<file path="src/rtl/lsu_ctrl_pkg.sv">
// lsu_ctrl_pkg: shared types for the load/store unit controller.
// Holds func3 width codes, FSM state encoding, byte-enable patterns, lane helpers.
package lsu_ctrl_pkg;

    localparam logic [2:0] F3_B  = 3'b000;
    localparam logic [2:0] F3_H  = 3'b001;
    localparam logic [2:0] F3_W  = 3'b010;
    localparam logic [2:0] F3_BU = 3'b100;
    localparam logic [2:0] F3_HU = 3'b101;

    localparam logic [3:0] BE_NONE = 4'b0000;
    localparam logic [3:0] BE_B    = 4'b0001;
    localparam logic [3:0] BE_H    = 4'b0011;
    localparam logic [3:0] BE_W    = 4'b1111;

    typedef enum logic [1:0] {
        ST_IDLE   = 2'd0,
        ST_ACCESS = 2'd1,
        ST_RESP   = 2'd2
    } state_t;

    typedef enum logic [1:0] {
        SZ_B = 2'd0,
        SZ_H = 2'd1,
        SZ_W = 2'd2
    } size_t;

    // Unknown func3 codes behave as a full word.
    function automatic size_t f3_size(input logic [2:0] f3);
        unique case (f3)
            F3_B, F3_BU: return SZ_B;
            F3_H, F3_HU: return SZ_H;
            default:     return SZ_W;
        endcase
    endfunction

    // Byte lane used by the access; low bits are dropped to force natural alignment.
    function automatic logic [1:0] lane_off(input logic [2:0] f3, input logic [1:0] a);
        unique case (f3_size(f3))
            SZ_B:    return a;
            SZ_H:    return {a[1], 1'b0};
            default: return 2'b00;
        endcase
    endfunction

    function automatic logic misaligned(input logic [2:0] f3, input logic [1:0] a);
        unique case (f3_size(f3))
            SZ_B:    return 1'b0;
            SZ_H:    return a[0];
            default: return |a;
        endcase
    endfunction

endpackage

</file>
<file path="src/rtl/lsu_ctrl_if.sv">
// lsu_ctrl_if: CPU-side request/response and memory-side bus of the LSU.
// master = LSU controller, slave = surrounding CPU + memory environment.
interface lsu_ctrl_if;
    logic        cpu_read;
    logic        cpu_write;
    logic [2:0]  func3;
    logic [31:0] addr;
    logic [31:0] wdata;
    logic [31:0] rdata;
    logic        busywait;
    logic        mem_read;
    logic        mem_write;
    logic [31:0] mem_addr;
    logic [31:0] mem_wdata;
    logic [3:0]  mem_byteen;
    logic [31:0] mem_rdata;
    logic        mem_busywait;
    logic        misalign_err;

    modport master (
        input  cpu_read, cpu_write, func3, addr, wdata,
        input  mem_rdata, mem_busywait,
        output rdata, busywait, misalign_err,
        output mem_read, mem_write, mem_addr, mem_wdata, mem_byteen
    );

    modport slave (
        output cpu_read, cpu_write, func3, addr, wdata,
        output mem_rdata, mem_busywait,
        input  rdata, busywait, misalign_err,
        input  mem_read, mem_write, mem_addr, mem_wdata, mem_byteen
    );
endinterface

</file>
<file path="src/rtl/lsu_align.sv">
// lsu_align: shifts the addressed lane of a memory word down and sign/zero extends it.
// Ports: word (memory word), off (byte offset), func3 (width code) -> data (extended).
module lsu_align
    import lsu_ctrl_pkg::*;
(
    input  logic [31:0] word,
    input  logic [1:0]  off,
    input  logic [2:0]  func3,
    output logic [31:0] data
);

    logic [15:0] lane;

    assign lane = 16'(word >> {off, 3'b000});

    always_comb begin
        data = word;
        unique case (func3)
            F3_B:    data = {{24{lane[7]}}, lane[7:0]};
            F3_BU:   data = {24'd0, lane[7:0]};
            F3_H:    data = {{16{lane[15]}}, lane};
            F3_HU:   data = {16'd0, lane};
            default: data = word;
        endcase
    end

endmodule

</file>
<file path="src/rtl/lsu_ctrl.sv">
// lsu_ctrl: load/store controller, IDLE->ACCESS->RESP FSM between CPU and word memory.
// Ports: clk, reset (sync, active-high), bus (lsu_ctrl_if.master). Option: MISALIGN_CHECK_EN.
module lsu_ctrl
    import lsu_ctrl_pkg::*;
(
    input  logic        clk,
    input  logic        reset,
    lsu_ctrl_if.master  bus
);

    state_t      state, state_nx;
    logic [31:0] addr_q;
    logic [2:0]  func3_q;
    logic [31:0] wdata_q;
    logic        store_q;
    logic        mis_q;
    logic [31:0] rdata_q;

    logic        req;
    logic        mis_now;
    logic [1:0]  off;
    logic [31:0] aligned;
    logic        busy;
    logic        rd_en;
    logic        wr_en;
    logic [3:0]  be;
    logic [31:0] wd;
    size_t       sz;

    assign req = bus.cpu_read | bus.cpu_write;
    assign off = lane_off(func3_q, addr_q[1:0]);
    assign sz  = f3_size(func3_q);

`ifdef MISALIGN_CHECK_EN
    assign mis_now          = misaligned(bus.func3, bus.addr[1:0]);
    assign bus.misalign_err = (state == ST_RESP) && mis_q;
`else
    assign mis_now          = 1'b0;
    assign bus.misalign_err = 1'b0;
`endif

    lsu_align u_align (
        .word  (bus.mem_rdata),
        .off   (off),
        .func3 (func3_q),
        .data  (aligned)
    );

    always_ff @(posedge clk) begin
        if (reset) begin
            state   <= ST_IDLE;
            addr_q  <= '0;
            func3_q <= '0;
            wdata_q <= '0;
            store_q <= 1'b0;
            mis_q   <= 1'b0;
            rdata_q <= '0;
        end else begin
            state <= state_nx;
            if (state == ST_IDLE && req) begin
                addr_q  <= bus.addr;
                func3_q <= bus.func3;
                wdata_q <= bus.wdata;
                // a simultaneous read is dropped in favour of the store
                store_q <= bus.cpu_write;
                mis_q   <= mis_now;
            end
            if (state == ST_ACCESS && state_nx == ST_RESP && !store_q) begin
                rdata_q <= mis_q ? '0 : aligned;
            end
        end
    end

    always_comb begin
        state_nx = state;
        busy     = 1'b0;
        rd_en    = 1'b0;
        wr_en    = 1'b0;
        unique case (state)
            ST_IDLE: begin
                if (req) begin
                    busy     = 1'b1;
                    state_nx = ST_ACCESS;
                end
            end
            ST_ACCESS: begin
                busy  = 1'b1;
                rd_en = !store_q && !mis_q;
                wr_en = store_q && !mis_q;
                // misaligned accesses never touch memory
                if (mis_q || !bus.mem_busywait) begin
                    state_nx = ST_RESP;
                end
            end
            ST_RESP: state_nx = ST_IDLE;
            default: state_nx = ST_IDLE;
        endcase
    end

    always_comb begin
        be = BE_W;
        wd = wdata_q;
        unique case (1'b1)
            sz == SZ_B: begin
                be = BE_B << off;
                wd = {4{wdata_q[7:0]}};
            end
            sz == SZ_H: begin
                be = BE_H << off;
                wd = {2{wdata_q[15:0]}};
            end
            default: ;
        endcase
    end

    assign bus.busywait   = busy;
    assign bus.mem_read   = rd_en;
    assign bus.mem_write  = wr_en;
    assign bus.mem_addr   = {addr_q[31:2], 2'b00};
    assign bus.mem_wdata  = wd;
    assign bus.mem_byteen = wr_en ? be : BE_NONE;
    assign bus.rdata      = rdata_q;

endmodule
</file>
<file path="src/flat_wrapper.sv">
// flat-port wrapper written by rule: the top's interface ports become plain ports
module lsu_ctrl_flat import lsu_ctrl_pkg::*;
  (clk, reset, bus_cpu_read, bus_cpu_write, bus_func3, bus_addr, bus_wdata, bus_mem_rdata, bus_mem_busywait, bus_rdata, bus_busywait, bus_misalign_err, bus_mem_read, bus_mem_write, bus_mem_addr, bus_mem_wdata, bus_mem_byteen);
  lsu_ctrl_if bus_i ();
  input  logic clk;
  input  logic reset;
  input wire logic [$bits(bus_i.cpu_read)-1:0] bus_cpu_read;
  input wire logic [$bits(bus_i.cpu_write)-1:0] bus_cpu_write;
  input wire logic [$bits(bus_i.func3)-1:0] bus_func3;
  input wire logic [$bits(bus_i.addr)-1:0] bus_addr;
  input wire logic [$bits(bus_i.wdata)-1:0] bus_wdata;
  input wire logic [$bits(bus_i.mem_rdata)-1:0] bus_mem_rdata;
  input wire logic [$bits(bus_i.mem_busywait)-1:0] bus_mem_busywait;
  output wire logic [$bits(bus_i.rdata)-1:0] bus_rdata;
  output wire logic [$bits(bus_i.busywait)-1:0] bus_busywait;
  output wire logic [$bits(bus_i.misalign_err)-1:0] bus_misalign_err;
  output wire logic [$bits(bus_i.mem_read)-1:0] bus_mem_read;
  output wire logic [$bits(bus_i.mem_write)-1:0] bus_mem_write;
  output wire logic [$bits(bus_i.mem_addr)-1:0] bus_mem_addr;
  output wire logic [$bits(bus_i.mem_wdata)-1:0] bus_mem_wdata;
  output wire logic [$bits(bus_i.mem_byteen)-1:0] bus_mem_byteen;
  assign bus_i.cpu_read = bus_cpu_read;
  assign bus_i.cpu_write = bus_cpu_write;
  assign bus_i.func3 = bus_func3;
  assign bus_i.addr = bus_addr;
  assign bus_i.wdata = bus_wdata;
  assign bus_i.mem_rdata = bus_mem_rdata;
  assign bus_i.mem_busywait = bus_mem_busywait;
  assign bus_rdata = bus_i.rdata;
  assign bus_busywait = bus_i.busywait;
  assign bus_misalign_err = bus_i.misalign_err;
  assign bus_mem_read = bus_i.mem_read;
  assign bus_mem_write = bus_i.mem_write;
  assign bus_mem_addr = bus_i.mem_addr;
  assign bus_mem_wdata = bus_i.mem_wdata;
  assign bus_mem_byteen = bus_i.mem_byteen;
  lsu_ctrl u_core (.clk(clk), .reset(reset), .bus(bus_i));
endmodule
</file>
<file path="config.mk">
export PLATFORM = ihp-sg13g2
export DESIGN_NAME = lsu_ctrl_flat
export DESIGN_NICKNAME = d
export VERILOG_FILES = /design/src/rtl/lsu_ctrl_pkg.sv /design/src/rtl/lsu_ctrl_if.sv /design/src/rtl/lsu_align.sv /design/src/rtl/lsu_ctrl.sv /design/src/flat_wrapper.sv
export SDC_FILE = /design/constraint.sdc
export NUM_CORES = 1
export LEC_CHECK = 0
export CELL_PAD_IN_SITES_DETAIL_PLACEMENT = 0
export CELL_PAD_IN_SITES_GLOBAL_PLACEMENT = 1
export CORE_MARGIN = 24
export CORE_UTILIZATION = 45
export DETAILED_ROUTE_END_ITERATION = 8
export DONT_BUFFER_PORTS = 1
export PLACE_DENSITY = 0.76
export SETUP_SLACK_MARGIN = 0.02
export SLEW_MARGIN = 20
export SYNTH_ARGS = -nofsm -noshare
export SYNTH_HDL_FRONTEND = slang
export SYNTH_SLANG_ARGS = --single-unit
</file>
<file path="constraint.sdc">
create_clock -name clk -period 2.77 [get_ports clk]
set_input_delay 0.4155 -clock clk [delete_from_list [all_inputs] [get_ports clk]]
set_output_delay 0.4155 -clock clk [all_outputs]
set_load 0.005 [all_outputs]
</file>
## Word level (Yosys, flattened, before mapping)

Index checks and enable logic that the tools add are counted.

| word-level totals | value |
|---|---|
| bits in registers | 102 |
| input bits | 104 |
| output and inout port bits | 104 |
| word-level logic and storage cells | 38 |

| cells by class | value |
|---|---|
| equality and inequality tests | 6 |
| shift-type cells | 3 |
| muxes and demuxes | 13 |
| bitwise logic cells | 1 |
| reduce and logical (&&, ||, !) cells | 9 |

Operator list:

| operator | number |
|---|---|
| one-hot mux 32 bit (4 select lines) | 1 |
| one-hot mux 32 bit (2 select lines) | 1 |
| right shift 32 x 5 -> 16 bit | 1 |
| one-hot mux 2 bit (2 select lines) | 3 |
| one-hot mux 4 bit (2 select lines) | 1 |
| == test 3 bit, second input constant | 2 |
| == test 2 x 1 -> 1 bit, second input constant | 2 |
| logical NOT 2 bit | 2 |
| 2-to-1 mux 2 bit | 2 |
| 2-to-1 mux 4 bit | 1 |
| OR reduction 2 bit | 2 |
| << shifter 1 x 2 -> 4 bit, first input constant | 1 |
| << shifter 2 x 2 -> 4 bit, first input constant | 1 |
| == test 3 x 1 -> 1 bit, second input constant | 1 |
| logical AND 1 bit | 3 |
| logical NOT 3 bit | 1 |
| 2-to-1 mux 1 bit | 3 |
| == test 2 bit, second input constant | 1 |
| one-hot mux 1 bit (2 select lines) | 1 |
| logical NOT 1 bit | 1 |
| OR 1 bit | 1 |

## Logic depth before layout (Yosys ltp)

| logic depth | value |
|---|---|
| depth after elaboration | 8 |
| mapped depth | 8 |
| gate-level depth less buffers | 5 |

## Cells and area by module

Synthesis repeated with hierarchy kept, for this count alone.

| second synthesis, totals | value |
|---|---|
| cell total of the unflattened synthesis | 665 |
| area, all modules | 11553.8 um2 |

By module, submodules not included:

| module | instances | cells each | area an instance (um2) | sequential area each (um2) |
|---|---|---|---|---|
| lsu_ctrl | 1 | 560 | 10173.3 | 4996.9 |
| lsu_align | 1 | 105 | 1380.4 | 0.0 |

## Worst setup path before layout

No wires, ideal clock.

| path | value |
|---|---|
| path type | input to output |
| from | in bus_cpu_write |
| to | out bus_busywait |
| arrival | 1.057 ns |
| data required time | 2.355 ns |
| path slack | 1.298 ns |
| cell stages on the path | 6 |
| buffers on the path | 3 |
| cells stage by stage | nor2_1 > nand2b_1 > buf_1 > buf_1 > buf_1 > nand2_1 |

| on the way | value |
|---|---|
| word-level cells in the longest chain between the ends | 3 |

Ends and longest elaborated chain:

| what | line | RTL |
|---|---|---|
| start, declared | flat_wrapper.sv:8 | `input wire logic [$bits(bus_i.cpu_write)-1:0] bus_cpu_write;` |
| OR 1 bit | lsu_ctrl.sv:30 | `assign req = bus.cpu_read \| bus.cpu_write;` |
| 2-to-1 mux 1 bit | lsu_ctrl.sv:81 | `if (req) begin` |
| one-hot mux 1 bit (2 select lines) | lsu_ctrl.sv:79 | `unique case (state)` |
| end, declared | flat_wrapper.sv:15 | `output wire logic [$bits(bus_i.busywait)-1:0] bus_busywait;` |

Every way passes these cells.

## Worst setup path after layout

| path | value |
|---|---|
| from | reg u_core.func3_q[1] |
| to | out bus_mem_wdata[10] |

| on the way | value |
|---|---|
| word-level cells in the longest chain between the ends | 5 |
| elaborated cells between the ends (all ways) | 10 |
| classes of those cells | eq/ne: 4; mux: 2; reduce/logical: 4 |

Ends and longest elaborated chain:

| what | line | RTL |
|---|---|---|
| start, declared | lsu_ctrl.sv:13 | `logic [2:0] func3_q;` |
| start signal, assigned | lsu_ctrl.sv:62 | `func3_q <= bus.func3;` |
| == test 3 x 1 -> 1 bit, or another cell as far along | lsu_ctrl_pkg.sv:30 | `unique case (f3)` |
| OR reduction 2 bit | lsu_ctrl_pkg.sv:30 |  |
| one-hot mux 2 bit (2 select lines) (*) | lsu_ctrl_pkg.sv:30 |  |
| == test 2 x 1 -> 1 bit / logical NOT 2 bit (equally long branches) | lsu_ctrl.sv:108, lsu_ctrl.sv:104 |  |
| one-hot mux 32 bit (2 select lines) (*) | lsu_ctrl.sv:103 | `unique case (1'b1)` |
| end, declared | flat_wrapper.sv:20 | `output wire logic [$bits(bus_i.mem_wdata)-1:0] bus_mem_wdata;` |

Mark *: on every way between the ends. The rest lies on a longest branch, timed or not.

==> flow_results.org <==
** STA
- Transition time at the pin with the least slew margin :: 552 ps
- Worst-case headroom to the max-slew limit :: 0.780
- The max-slew violation count was 0.
- Setup Skew :: roughly 7.1 ps
- Maximum clock frequency :: 0.557 GHz
- In the finished design, the share of the clock period the worst path needs comes to 0.649.
- Summed over all failing endpoints, the final setup total negative slack is 0 ps.
- Crit path time final :: 1800 ps
- Max-fanout violation count :: 1
- Setup repair after global routing left no endpoint under its margin.
- On the final layout, the worst hold slack is 179 ps.
- Final hold vios :: 0
- Number of failing setup endpoints in the final timing report :: 0

** Detailed routing
- The detail route stage leaves a number of antenna-violating nets equal to 0.
- In the routed layout, each cell is associated on average with a via count of 5.86.
- Total iterations of the first detailed-routing run :: 4
- Violation count after the first detailed-route iteration :: 281
- Across all layers, the routed design uses 4,245 vias.
- Routed wire length :: 23.6 mm
- Total DRC errors in the routed layout :: 0
- Dividing the detail-routed wire length by the instance count gives 32.5 µm.

** Yosys
- Mean post-synth cell area :: 15.2 µm²
- Summed over all instances, the cell type with the most area after synthesis is dfrbpq_1.
- Dominant cells by area after synthesis :: dfrbpq_1, nand2_1, a21oi_1
- Counting flops and latches in the post-synthesis netlist gives 102.
- Area share of the leading cell type in the synthesized netlist :: 0.510
- The cell count after synthesis came out at between 600 and 700.
- After synthesis, the netlist uses 27 different library cells.
- The mapped netlist covers ~9800 µm².
- For this run, the number of Yosys warnings is 1.
- Of the synthesized area, sequential elements account for 0.510.

** Hold path
- The tightest min-delay check is of the input port to flop type.

** Setup path
- Highest net fanout along the worst path :: 8
- STA puts the critical path data required time at 2350 ps.
- Cell chain of the critical path :: buf_1 > nor2_1 > mux2_1
- The worst setup path is launched from a flop.
- Worst endpoint data arrival time :: roughly 1400 ps
- STA classifies the critical path endpoint as a primary output.
- Library cell contributing the largest single delay on the critical path :: nor2_1
- In this design, the stage delay of the slowest critical-path cell is ~450 ps.
- Category of the critical setup timing path :: flop to primary output

** Final layout
- Leaving out fill and tap cells, the most frequent cell in the layout is nand2_1.
- After the flow finishes, the layout carries non-filler instances totaling 725.
- The final layout contains approximately 820 nets.
- Ratio of cells with drive above 1 in the final layout :: 0.0290
- The repair_antennas step left the layout with diodes totalling 0.
- In the layout the commonest cells are nand2_1, dfrbpq_1, tiehi.
- Final core utilization :: 0.516
- Relative to the synthesized area, the layout overhead comes to 11.5%.

** Place
- After legalization and detailed placement, the total HPWL measured 19.3 mm.
- Buffers placed on the I/O ports in this run total 0.
- At the end of routability-driven placement, the weighted congestion stood at a little under 0.6.
- Cell count after placement :: 698

** GRT
- GR Overflow Total :: 0
- In the global route stage, overall resource usage came out at 0.0816.
- The via count of the first global-routing pass came to 4,335.
- Metal4 track utilization from global routing :: 0.000573
- Number of antenna violations at the first check in global routing :: 0
- The first global-routing pass estimated roughly 34 mm of wire.
- Entering global routing, the biggest net connects roughly 100 pins.
- In the global route stage, Metal2 resource usage came out at 0.209.
- Most crowded layer after global routing :: Metal2
- In the global route stage, Metal3 resource usage came out at 0.126.

** Clocking
- Post-CTS Setup Inserts :: 0
- Clock sinks :: 102
- Worst-Skew Late Latency :: 300 ps
- After clock tree synthesis, the clock-pin slew on the worst setup and hold paths is 30 ps.
- The number of gates resized after CTS was 0.
- Clock tree from TritonCTS :: built
- TritonCTS created 17 clock buffers.
- Max Root-Sink Buffers :: 2
- Clock tree synthesis selected as its root buffer the cell buf_8.
- H-tree Lvls :: 4
- Count of hold buffers inserted by post-cts repair :: 0

** Pwr
- Total leakage power :: 681 nW
- Worst vdd rail ir drop :: 2870 µV
- Sequential group share of total power :: 0.573
- The analysis attributes to net switching a power of 695 µW.
- Sw Ratio :: 0.182
- The share of total power dissipated in combinational logic is 0.081.
- Of the total power, the clock network draws 0.346.
- Internal portion of total power :: 3.12 mW
- Power density over cell area :: 349 nW/µm²

** Outcome
- Result of the run :: finished with violations
- Violated checks :: max-fanout violations

** Floorplanning
- Starting density of the core :: 0.463
- Top-level I/O count :: between 200 and 250
- Tap cell instance count :: 0
- In this run the horizontal extent of the chip is a little under 200 µm.
- Die Y-Extent :: 196 µm
- DIE AREA :: about 38,000 µm²
- Total number of placement rows :: 38
- The region available for standard cell placement spans 21,200 µm².

** Run
- Number of max-cap violations :: 0
-- power by group through the flow --
stage | sequential (mW) | combinational, mW | clock [mW]
after global placement | 2.21 | 0.304 | 0
after detailed placement | 2.21 | 0.310 | 0
final | 2.19 | 0.309 | 1.32
after floorplan | 2.17 | 0.277 | 0
after CTS | 2.19 | 0.311 | 1.35
after global routing | 2.20 | 0.354 | 1.40
-- per-stage QoR --
step	cell area (µm²)	setup WS, ps	power (mW)
3_5_place_dp	10100	1010	2.52
3_3_place_gp	10100	1090	2.51
6_report	10900	973	3.82
4_1_cts	10900	945	3.85
5_1_grt	10900	840	3.95
2_1_floorplan	10600	1300	2.45
-- kinds of logic (layout without fill, tap and decap cells) --
group / after synthesis / count (layout) / synth area share
AO/OA/AOI/OAI: 147 / 147 / 0.162
flip-flops: 102 / 102 / 0.510
other: 2 / 105 / 0.00148
multiplexers: 18 / 18 / 0.0333
AND/OR/NAND/NOR: 249 / 249 / 0.199
buffers and inverters: 125 / 104 / 0.0946
-- state kept, by name, summed over array words and instances (netlist names) --
signal	count
u_core.wdata_q	32
u_core.addr_q	32
u_core.store_q	1
u_core.bus.rdata	32
u_core.func3_q	3
u_core.state	2
-- final cells by class --
type	count	area, µm²
Inverter	31	169
Sequential cell	102	5000
Timing Repair Buffer	46	334
Clock buffer	17	749
Multi-Input combinational cell	414	3870
Fill cell	1242	10200
Tie cell	105	762
Clock inverter	10	54.4
-- synth_stat cells --
cell type / n
o21ai_1: 10
a21o_1: 8
buf_1: 88
nand2b_2: 1
nor2b_1: 27
nor3_1: 5
nand2_1: 186
buf_16: 1
a21oi_2: 1
inv_1: 31
nor2_1: 9
a221oi_1: 40
tielo: 1
a22oi_1: 1
nand3_1: 7
nand3b_1: 8
dfrbpq_1: 102
tiehi: 1
nor3_2: 1
buf_2: 3
buf_8: 2
nand2_2: 1
nand2b_1: 2
mux2_1: 18
a21oi_1: 87
and2_1: 1
or3_1: 1
-- per-layer routing --
| metal | share of wire | wire [µm] |
|---|---|---|
| Metal5 | 0 | 0 |
| Metal4 | 0.017 | 400 |
| Metal3 | 0.44 | 10300 |
| Metal2 | 0.55 | 12900 |
-- worst paths after layout --
path | start | to | slack (ps) | cells past startpoint
setup / recovery | u_core.func3_q[1] | bus_mem_wdata[10] | 970 | 3
hold / removal | bus_mem_busywait | u_core.state[1] | 180 | 1
setup reg to reg | u_core.func3_q[0] | u_core.bus.rdata[19] | 1030 | 8
hold reg to reg | u_core.wdata_q[22] | u_core.wdata_q[22] | 290 | 2
-- critical path, delay by kind of cell (launching register included) --
kind	cells	cell delay, ps
muxes	1	300
DFF	1	210
and+or+nand+nor	1	450
buffers and inverters	1	130
(Power assumes the default switching activity.)
